===== src/rtl/bcd_count_ctrl_pkg.sv =====
// Shared definitions for the BCD run-control blocks: state encoding, digit range
// and the terminal-value validity check.
package bcd_count_ctrl_pkg;

  typedef enum logic [1:0] {
    ST_IDLE  = 2'b00,
    ST_RUN   = 2'b01,
    ST_PAUSE = 2'b10,
    ST_DONE  = 2'b11
  } state_e;

  localparam logic [3:0] BCD_DIGIT_MAX = 4'd9;

  // A limit is usable only if every digit is decimal and it is not all-zero;
  // anything else means free-run.
  function automatic logic bcd_limit_valid(input logic [11:0] lim);
    return (lim[11:8] <= BCD_DIGIT_MAX) &&
           (lim[7:4]  <= BCD_DIGIT_MAX) &&
           (lim[3:0]  <= BCD_DIGIT_MAX) &&
           (lim != 12'h000);
  endfunction

endpackage


===== src/rtl/bcd_count_ctrl_prescaler.sv =====
// Divide-by-DIV step prescaler: counts while run is high, holds otherwise,
// and asserts tick on its last phase.
module bcd_prescaler #(
  parameter int DIV   = 4,
  parameter int PRE_W = 2
) (
  input  logic clk,
  input  logic reset,
  input  logic run,
  input  logic sync_clr,
  output logic tick
);

  localparam logic [PRE_W-1:0] PRE_MAX = PRE_W'(DIV - 1);

  logic [PRE_W-1:0] pre_q, pre_d;

  always_comb begin
    // NOTE: default assignment first, so every path assigns pre_d and no latch is inferred.
    pre_d = pre_q;
    if (sync_clr) begin
      pre_d = '0;
    end else if (run) begin
      pre_d = (pre_q == PRE_MAX) ? '0 : pre_q + 1'b1;
    end
  end

  // NOTE: clocked state uses non-blocking assignments so all registers update together.
  always_ff @(posedge clk or negedge reset) begin
    if (!reset) begin
      pre_q <= '0;
    end else begin
      pre_q <= pre_d;
    end
  end

  assign tick = (pre_q == PRE_MAX);

endmodule


===== src/rtl/bcd_count_ctrl.sv =====
// Run-control sequencer for a 3-digit BCD counter: start/stop/clear commands,
// prescaled enable strobes, programmable BCD stop value and sticky overflow.
module bcd_count_ctrl
  import bcd_count_ctrl_pkg::*;
#(
  parameter int DIV   = 4,
  parameter int PRE_W = 2
) (
  input  logic        clk,
  input  logic        reset,
  input  logic        start,
  input  logic        stop,
  input  logic        clear,
  input  logic [11:0] limit,
  input  logic [11:0] cnt_q,
  input  logic        cnt_carry,
  output logic        cnt_en,
  output logic        cnt_clr,
  output logic        busy,
  output logic        done,
  output logic        overflow
);

  state_e state_q, state_d;
  logic   cnt_clr_q, cnt_clr_d;
  logic   overflow_q, overflow_d;
  logic   limit_valid, at_limit, pre_run, tick;

  assign limit_valid = bcd_limit_valid(limit);
  // During the cnt_clr cycle the counter still shows its pre-clear value, so a
  // match there is stale (e.g. restart from DONE) and must not count.
  assign at_limit = limit_valid && (cnt_q == limit) && !cnt_clr_q;
  assign pre_run  = (state_q == ST_RUN) && !at_limit;

  // Every cnt_clr-producing transition also re-phases the prescaler.
  bcd_prescaler #(
    .DIV  (DIV),
    .PRE_W(PRE_W)
  ) u_prescaler (
    .clk     (clk),
    .reset   (reset),
    .run     (pre_run),
    .sync_clr(cnt_clr_d),
    .tick    (tick)
  );

  always_ff @(posedge clk or negedge reset) begin
    if (!reset) begin
      state_q    <= ST_IDLE;
      cnt_clr_q  <= 1'b0;
      overflow_q <= 1'b0;
    end else begin
      state_q    <= state_d;
      cnt_clr_q  <= cnt_clr_d;
      overflow_q <= overflow_d;
    end
  end

  // Command priority is clear > stop > start.
  always_comb begin
    state_d   = state_q;
    cnt_clr_d = 1'b0;
    case (state_q)
      ST_IDLE: begin
        if (start) begin
          state_d   = ST_RUN;
          cnt_clr_d = 1'b1;
        end
      end
      ST_RUN: begin
        if (clear) begin
          state_d   = ST_IDLE;
          cnt_clr_d = 1'b1;
        end else if (stop) begin
          state_d = ST_PAUSE;
        end else if (at_limit) begin
          state_d = ST_DONE;
        end
      end
      ST_PAUSE: begin
        if (clear) begin
          state_d   = ST_IDLE;
          cnt_clr_d = 1'b1;
        end else if (start) begin
          state_d = ST_RUN;
        end
      end
      ST_DONE: begin
        if (clear || start) begin
          state_d   = clear ? ST_IDLE : ST_RUN;
          cnt_clr_d = 1'b1;
        end
      end
      default: state_d = ST_IDLE;
    endcase
  end

  always_comb begin
    overflow_d = overflow_q;
    if (cnt_clr_q) begin
      overflow_d = 1'b0;
    end else if (cnt_en && cnt_carry) begin
      overflow_d = 1'b1;
    end
  end

  always_comb begin
    busy     = (state_q == ST_RUN);
    done     = (state_q == ST_DONE);
    cnt_en   = busy && tick && !at_limit;
    cnt_clr  = cnt_clr_q;
    overflow = overflow_q;
  end

endmodule


===== config.mk =====
export PLATFORM = ihp-sg13g2
export DESIGN_NAME = bcd_count_ctrl
export DESIGN_NICKNAME = d
export VERILOG_FILES = /design/src/rtl/bcd_count_ctrl_pkg.sv /design/src/rtl/bcd_count_ctrl_prescaler.sv /design/src/rtl/bcd_count_ctrl.sv
export SDC_FILE = /design/constraint.sdc
export NUM_CORES = 1
export LEC_CHECK = 0
export BUFFER_PORTS_ARGS = -buffer_cell sg13g2_buf_2
export CORE_AREA = 20 20 83 86
export CTS_CLUSTER_DIAMETER = 50
export DETAILED_ROUTE_END_ITERATION = 7
export DIE_AREA = 0 0 103 106
export MAX_ROUTING_LAYER = Metal4
export PLACE_DENSITY = 0.57
export SYNTH_ARGS = -nofsm -noshare
export SYNTH_HDL_FRONTEND = slang
export SYNTH_HIERARCHICAL = 1
export SYNTH_SLANG_ARGS = --single-unit

===== constraint.sdc =====
create_clock -name clk -period 1 [get_ports clk]
set_clock_uncertainty 0.05 [all_clocks]
set_input_delay 0.05 -clock clk [delete_from_list [all_inputs] [get_ports clk]]
set_output_delay 0.05 -clock clk [all_outputs]
set_load 0.02 [all_outputs]

==> results of run 1 <==
-- worst max-delay path, cell delays in order, from the launching register on --
cell	delay [ps]
dfrbpq_1	190
inv_2	30
nand4_1	100
nor4_2	140
a21oi_2	90
buf_1	80
and2_1	80
buf_8	80
-- synth_stat cells --
cell type  number  area (µm²)
a21oi_1         4       36.29
a21oi_2         1       14.52
a221oi_1        1       14.52
a22oi_1         1       10.85
and2_1          5       45.36
and4_1          1       14.52
dfrbpq_1        6       293.9
inv_1           5       27.22
mux2_1          1       18.14
nand2_1         1       7.258
nand2_2         1       10.89
nand2b_1        2       18.14
nand4_1         4       43.55
nor2_1         10       72.58
nor2b_1         1       9.072
nor4_1          2       21.77
nor4_2          1       21.77
o21ai_1         4       36.29
or2_1           1       9.072
xnor2_1        11       159.7
-- logic make-up after synthesis --
kind of cell | count (synthesis) | synth area share, %
XOR/XNOR | 11 | 18.03
flip-flops | 6 | 33.20
AND/OR/NAND/NOR | 29 | 30.94
buffers and inverters | 5 | 3.074
multiplexers | 1 | 2.049
AO/OA/AOI/OAI | 11 | 12.70
-- final cells by class --
type / count / area [µm²] / area share, %
Inverter: 5 / 29.03 / 2.122
Sequential cell: 6 / 293.9 / 21.49
Multi-Input combinational cell: 52 / 573.4 / 41.91
Clock buffer: 3 / 27.22 / 1.989
Timing Repair Buffer: 50 / 444.5 / 32.49
-- timing repair --
action                                  CTS  global route
hold buffers                              0             0
setup buffers                             5             2
resized for setup                         3             4
cloned                                    0             0
pin swaps                                 5             1
endpoints found under the setup margin    2             5
-- path summary, 6_finish.rpt --
check | from | end | depth (start not counted)
worst max-delay path | cnt_clr | cnt_en | 7
worst min register to register | u_prescaler/pre_q[0] | u_prescaler/pre_q[0] | 2
worst max register to register | cnt_clr | u_prescaler/pre_q[1] | 7
min in group asynchronous | reset | u_prescaler/pre_q[0] | 1
max in group asynchronous | reset | u_prescaler/pre_q[1] | 1
worst min-delay path | clear | state_q[0] | 2
-- sequential cells by signal (all words and copies together), names as in the netlist --
name	count
u_prescaler/pre_q	2
cnt_clr	1
state_q	2
overflow	1
-- power groups by stage --
stage | logic [µW] | registers (µW) | clock network, µW
floorplan | 207 | 506 | 0
global route | 510 | 504 | 126
global placement | 397 | 495 | 0
finish | 454 | 498 | 111
CTS | 435 | 497 | 114
detailed placement | 403 | 500 | 0
-- metrics by stage --
step                      instance area [µm²]  utilization [%]
final                                    1368            36.25
after global routing                     1368            36.25
after CTS                                1348            35.72
after detailed placement                 1266            33.56
after global placement                   1266            33.56
after floorplan                         885.4                -
-- routing by layer --
layer	wire length, µm	vias to the layer above	global-route usage, %
Metal1	-	327	-
Metal2	1735	228	11.13
Metal3	721	4	3.423
Metal4	47	0	0
Metal5	0	-	-
==> flow_summary_export.csv, run 1 <==
group,metric,value,unit
worst_setup_path,critPathKind,"register to output pin",
floorplanning,die_h,106,µm
logic_synthesis,ys_warn_count,4,
worst_hold_path,hp-class,"primary input to register",
pwr,p_comb_share,42.7,%
logic_synthesis,syn_avg_cell_area,14.05,µm²
placed_design,place_ws,-41.48,ps
placed_design,place_congestion,0.5742,
clock_tree,cts_tree,"done",
pwr,powerDensity,777.3,nW/µm²
floorplanning,ios,35,
placed_design,port_buffers,34,
floorplanning,start_util,23.46,%
worst_setup_path,crit_arrival,940,ps
floorplanning,num_tap_cells,0,
timing,rsz0062_at_grt,"yes",
placed_design,dp_hpwl,2247,µm
global_route,grt_pass1_wl,3916,µm
placed_design,dp_cells,107,
worst_setup_path,reg2reg_slack,-20,ps
pwr,p_clk_share,10.4,%
timing,tns,-62.55,ps
timing,finalSetupViolCount,2,
timing,whs,34.21,ps
floorplanning,rows,16,
pwr,p_total,1063,µW
timing,clock.fmax,961.2,MHz
finish,drive_above_1_share,39.66,%
finish,area_delta_synth_final,54.51,%
clock_tree,cts.sinks,6,
logic_synthesis,synth_cells,63,
finish,layout_commonest_cell,"buf_2",
route,vias_per_cell,4.819,
pwr,p_int,742.4,µW
timing,finalCritPeriodShare,104.0,%
route,wl,2505,µm
clock_tree,cts_root_buf,"buf_2",
outcome,failed_checks,"setup timing",
floorplanning,core,3774,µm²
route,drc,0,
worst_setup_path,crit_path_end_kind,"output pin",
route,drt_iter0_markers,25,
global_route,grt.overflow.total,0,
floorplanning,dieArea,10920,µm²
route,wl_per_cell,21.59,µm
pwr,switching_power,320.8,µW
pwr,ir_worst_vdd,4.661,mV
logic_synthesis,synth.net_count,93,
clock_tree,htreeDepth,1,
outcome,status,"complete, but fails checks",
finish,layout_common_cells,"39 x buf_2, 13 x buf_1, 11 x xnor2_1, 9 x nor2_1, 6 x dfrbpq_1",
logic_synthesis,synth_area,885.4,µm²
logic_synthesis,yosys_register_bits,6,
timing,relSlewSlack,93.71,%
finish,final_cells,116,
logic_synthesis,yosysSeqAreaShare,33.20,%
global_route,grt_usage,4.683,%
timing,worstMarginPinSlew,157.8,ps
clock_tree,insertion_delay,140,ps
timing,maxSlewViolCount,0,
global_route,antenna_found_initial,0,
flow_run,max-cap-violations,0,
global_route,grt_pass1_vias,616,
logic_synthesis,synth.distinct_cells,20,
timing,hold_viol,0,
worst_setup_path,crit_required,900,ps
clock_tree,clk_pin_slew,40,ps
pwr,power_frac_seq,46.8,%
finish,n_fill_cell,261,
worst_setup_path,crit_fanout,2,
finish,layout.nets,148,
global_route,grt_max_degree,7,
route,first_pass_iters,4,
clock_tree,cts_buffers,3,
route,postRouteAntennaNets,0,
worst_setup_path,start_kind,"register",
pwr,netSwitchingFraction,30.17,%
timing,min_period,1040,ps
clock_tree,clockBufferDepth,2,
floorplanning,die_w,103,µm
pwr,leakagePower,0.1550,µW
timing,drv_fanout,0,
route,via_count,559,
timing,fin_ws,-40.33,ps
finish,diodes,0,
No activity file was read; power rests on OpenSTA's default activity.
==> run 2: changes to the inputs <==
Settings changed: PLACE_DENSITY 0.57 to 0.55.
Clock period 1 ns to 1.09 ns, I/O delays scaled along.
==> run 2 against run 1 <==
- the run now ends clean
- critical endpoint is now u_prescaler/pre_q[1]
- via count down 1.1%
- clock power decreased by 8%
- total power fell by 11%
- highest routed layer unchanged
==> flow_summary_export.csv, run 2 (synthesized netlist as in run 1, its figures left out) <==
group,metric,value,unit
floorplanning,die_h,106,µm
clock_tree,insertion_delay,140,ps
finish,final_cells,107,
route,wl_metal2,1440,µm
worst_setup_path,start_kind,"register",
route,wl_per_cell,23.42,µm
timing,whs,32.84,ps
worst_setup_path,critPathBufInv,2,
worst_setup_path,slowest_delay,190,ps
finish,drive_above_1_share,40.19,%
clock_tree,htreeDepth,1,
timing,min_period,1060,ps
placed_design,dpl-instance-area,1194,µm²
clock_tree,hold_buffers,0,
clock_tree,cts_tree,"done",
timing,finalCritPeriodShare,97.29,%
timing,hold_viol,0,
outcome,status,"complete, no violations",
worst_setup_path,path_delay_family,"simple AND/OR/NAND/NOR gates",
finish,largestRegisters,"state_q (2), u_prescaler/pre_q (2)",
clock_tree,clockBufferDepth,2,
worst_setup_path,cp_cell_sequence,"inv_4, nand4_1, nor4_2, a21oi_2, buf_1, nand2_2, mux2_1",
floorplanning,die_w,103,µm
floorplanning,dieArea,10920,µm²
worst_setup_path,crit_path_end_kind,"register",
floorplanning,rows,16,
worst_setup_path,crit_required,1070,ps
worst_setup_path,crit_arrival,1040,ps
finish,diodes,0,
route,dr_wl_metal3,1043,µm
timing,clock.fmax,943.0,MHz
timing,finalSetupViolCount,0,
global_route,grt_usage,4.589,%
floorplanning,ios,35,
placed_design,place_congestion,0.7158,
worst_setup_path,slowest_stage,"dfrbpq_2",
clock_tree,cts_buffers,3,
clock_tree,cts.sinks,6,
flow_run,max-cap-violations,0,
global_route,grt_pass1_vias,567,
global_route,grt_max_degree,8,
route,drc,0,
timing,relSlewSlack,92.62,%
floorplanning,num_tap_cells,0,
worst_hold_path,hp-class,"primary input to register",
route,first_pass_iters,4,
global_route,antenna_found_initial,0,
finish,layout.nets,139,
route,via_count,553,
timing,drv_fanout,0,
route,wl_metal4,22,µm
global_route,grt_pass1_wl,3736,µm
finish,fin_area,1281,µm²
worst_setup_path,critPathKind,"register to register",
pwr,powerDensity,739.4,nW/µm²
pwr,p_total,947.2,µW
clock_tree,cts_root_buf,"buf_2",
route,postRouteAntennaNets,0,
timing,maxSlewViolCount,0,
finish,layout_commonest_cell,"buf_2",
route,vias_per_cell,5.168,
pwr,ir_worst_vdd,4.200,mV
route,drt_iter0_markers,15,
floorplanning,core,3774,µm²
pwr,leakagePower,0.1596,µW
finish,n_fill_cell,262,
timing,worstMarginPinSlew,185.1,ps
placed_design,dp_cells,97,
route,wl,2506,µm
timing,rsz0062_at_grt,"yes",
global_route,grt.overflow.total,0,
placed_design,port_buffers,34,
floorplanning,start_util,23.46,%
clock_tree,clk_pin_slew,40,ps
finish,layout_common_cells,"38 x buf_2, 11 x xnor2_1, 10 x nor2_1, 6 x buf_1",
worst_setup_path,crit_fanout,3,
finish,area_delta_synth_final,44.67,%
timing,tns,0,ps
==> run 2: cell count changes in the layout (fill, tap and decap cells not counted), sizes merged <==
cell,previous run,this run
buf,53,44
==> run 2: routing by layer <==
layer   track usage (%)  part of all wire (%)  up-vias
Metal1                -                     -      310
Metal2            8.736                    57      235
Metal3            4.905                    42        8
Metal4                0                  0.88        0
Metal5                -                     0        -
==> run 2: per-stage QoR <==
stage | setup WS (ps) | utilization (%)
3_3_place_gp | 54.91 | 31.63
3_5_place_dp | 27.49 | 31.63
2_1_floorplan | 68.56 | -
5_1_grt | -23.19 | 33.94
4_1_cts | 23.00 | 32.74
6_report | 29.56 | 33.94
==> run 2: path summary, 6_finish.rpt <==
| path | startpoint | endpoint | slack, ps | cells after the start |
|---|---|---|---|---|
| max | cnt_clr | u_prescaler/pre_q[1] | 30 | 7 |
| min reg2reg | u_prescaler/pre_q[0] | u_prescaler/pre_q[0] | 300 | 2 |
| min in group asynchronous | reset | u_prescaler/pre_q[1] | 90 | 1 |
| max in group asynchronous | reset | state_q[0] | 880 | 1 |
| min | clear | state_q[0] | 30 | 2 |
| max reg2reg | cnt_clr | u_prescaler/pre_q[1] | 30 | 7 |
==> run 2: where the power goes <==
group / switching [µW] / internal, µW / total [µW]
clock: 47.8 / 54.0 / 102
combinational: 186 / 189 / 375
sequential: 55.1 / 415 / 470
==> run 2: repair_timing <==
action / in CTS / in global routing
gates resized for setup: 0 / 4
setup buffers: 2 / 5
setup endpoints to repair: 1 / 3
pin swaps: 2 / 3
==> run 2: final cells by class <==
| cell class | count | area (µm²) | area share [%] |
|---|---|---|---|
| Multi-Input combinational cell | 52 | 564.3 | 44.05 |
| Timing Repair Buffer | 41 | 361.1 | 28.19 |
| Sequential cell | 6 | 295.7 | 23.09 |
| Inverter | 5 | 32.66 | 2.550 |
| Clock buffer | 3 | 27.22 | 2.125 |
==> run 3: changes to the inputs <==
--- a/config.mk
+++ b/config.mk
@@ -13,3 +13,3 @@
 export MAX_ROUTING_LAYER = Metal4
-export PLACE_DENSITY = 0.55
+export PLACE_DENSITY_LB_ADDON = 0.12
 export SYNTH_ARGS = -nofsm -noshare
==> constraint.sdc (replaced) <==
create_clock -name clk -period 1.09 [get_ports clk]
set_clock_uncertainty 0.05 [all_clocks]
set_input_delay 0.218 -clock clk [delete_from_list [all_inputs] [get_ports clk]]
set_output_delay 0.218 -clock clk [all_outputs]
set_load 0.02 [all_outputs]
==> run 3 against run 2 <==
- the run now ends with setup timing unresolved
- combinational power down 1%
- sequential power up 0.9%
- setup slack worse by 130 ps
- final cell count up 2.8%
- critical path depth unchanged
- highest routed layer is now Metal3
==> flow_summary_export.csv, run 3 (synthesized netlist as in run 1, its figures left out) <==
group,metric,value,unit
floorplanning,dieArea,10920,µm²
clock_tree,cts_tree,"done",
worst_setup_path,r2r_start,"cnt_clr",
timing,worstMarginPinSlew,173.2,ps
timing,drv_fanout,0,
timing,finalCritPeriodShare,109.1,%
finish,diodes,0,
finish,utilization,38.32,%
finish,largestRegisters,"state_q (2), u_prescaler/pre_q (2)",
global_route,grt_pass1_wl,3600,µm
worst_setup_path,crit_top_cell,"nor4_2",
route,drc,0,
floorplanning,die_h,106,µm
placed_design,port_buffers,34,
clock_tree,clockBufferDepth,2,
finish,n_fill_cell,256,
outcome,failed_checks,"setup timing",
timing,tns,-98.78,ps
floorplanning,start_util,23.46,%
worst_setup_path,slowest_delay,190,ps
global_route,grt_max_degree,8,
route,postRouteAntennaNets,0,
timing,finalSetupViolCount,1,
route,via_count,518,
placed_design,place_ws,-173.9,ps
placed_design,dp_hpwl,2127,µm
timing,maxSlewViolCount,0,
flow_run,max-cap-violations,0,
worst_setup_path,crit_required,820,ps
finish,layout_common_cells,"34 x buf_2, 11 x xnor2_1, 9 x buf_1, 8 x nor2_1, 5 x dfrbpq_1",
route,first_pass_iters,4,
worst_setup_path,crit_arrival,920,ps
route,vias_per_cell,4.709,
pwr,ir_worst_vdd,2.693,mV
route,wl_metal4,0,µm
floorplanning,ios,35,
worst_setup_path,path_delay_family,"simple AND/OR/NAND/NOR gates",
worst_setup_path,slowest_stage,"and4_1",
clock_tree,insertion_delay,140,ps
pwr,powerDensity,653.0,nW/µm²
floorplanning,die_w,103,µm
worst_setup_path,crit_path_end_kind,"output pin",
finish,layout.nets,142,
route,drt_iter0_markers,11,
timing,whs,200.3,ps
timing,rsz0062_at_grt,"yes",
timing,hold_viol,0,
clock_tree,cts_root_buf,"buf_2",
worst_hold_path,hp-start,"clear",
global_route,grt_usage,4.385,%
clock_tree,cts_buffers,3,
finish,drive_above_1_share,45.45,%
finish,area_delta_synth_final,63.32,%
worst_hold_path,hp-class,"primary input to register",
clock_tree,clk_pin_slew,40,ps
timing,fin_ws,-98.78,ps
route,dr.max_layer_used,"Metal3",
worst_setup_path,start_kind,"primary input",
global_route,antenna_found_initial,0,
timing,clock.fmax,841.2,MHz
worst_setup_path,crit_fanout,2,
route,wl_metal2,1397,µm
worst_setup_path,critPathBufInv,2,
placed_design,place_congestion,0.6743,
route,wl_per_cell,22.22,µm
route,wl,2444,µm
clock_tree,cts.sinks,6,
route,dr_wl_metal3,1046,µm
global_route,grt_pass1_vias,593,
global_route,grt.overflow.total,0,
worst_setup_path,timing.critical_path.from,"limit[4]",
clock_tree,htreeDepth,1,
floorplanning,rows,16,
timing,relSlewSlack,93.09,%
floorplanning,num_tap_cells,0,
floorplanning,core,3774,µm²
timing,min_period,1189,ps
worst_setup_path,cp_cell_sequence,"buf_2, nor4_2, and4_1, nor4_2, a21oi_2, and2_2, buf_8",
pwr,leakagePower,0.1534,µW
worst_setup_path,critPathKind,"primary input to output pin",
finish,layout_commonest_cell,"buf_2",
outcome,status,"complete, but fails checks",
-- run 3: changes by cell type in the layout (fill, tap and decap cells not counted), sizes merged --
cell,change
buf,+3
-- run 3: worst register-to-register path: stages, from the launching register on --
cell,delay [ps]
dfrbpq_2,200
inv_4,30
nand4_1,130
nor4_2,150
a21oi_2,90
buf_1,100
nand2_2,40
mux2_1,150
-- run 3: final cells by class --
class	instances	area (µm²)	area share [%]
multi-input cells	52	606.0	41.91
inverters	5	32.66	2.258
flip-flops and latches	6	295.7	20.45
repair buffers	44	484.4	33.50
clock buffers	3	27.22	1.882
-- run 3: metal layers --
metal	global-route usage, %	vias up
Metal3	5.201	0
Metal4	0	0
Metal2	7.632	202
Metal1	-	316
Metal5	-	-
-- run 3: repair_timing --
action	CTS	global route
pin swaps	5	10
gates resized for setup	5	10
endpoints found under the hold margin	0	0
setup buffers	4	2
setup endpoints to repair	3	4
hold buffers	0	0
-- run 3: report_power, final --
part,switching [µW],total (µW),internal [µW]
clock,45.8,99.9,53.9
combinational,176,370,194
sequential,59.0,474,415
-- run 3: final timing paths --
check,to,slack (ps),depth (start not counted)
setup / recovery,cnt_en,-100,7
hold / removal,state_q[0],200,2
setup reg to reg,u_prescaler/pre_q[1],40,7
hold reg to reg,u_prescaler/pre_q[0],310,2
max in group asynchronous,overflow,710,1
min in group asynchronous,cnt_clr,260,1
-- run 3: metrics by stage --
| step | cells | power [µW] | area [µm²] |
|---|---|---|---|
| finish | 110 | 944.3 | 1446 |
| global route | 110 | 1009 | 1446 |
| CTS | 108 | 919.3 | 1359 |
| detailed placement | 102 | 800.8 | 1243 |
| global placement | 102 | 801.4 | 1243 |
| floorplan | 63 | 654.1 | 898.1 |
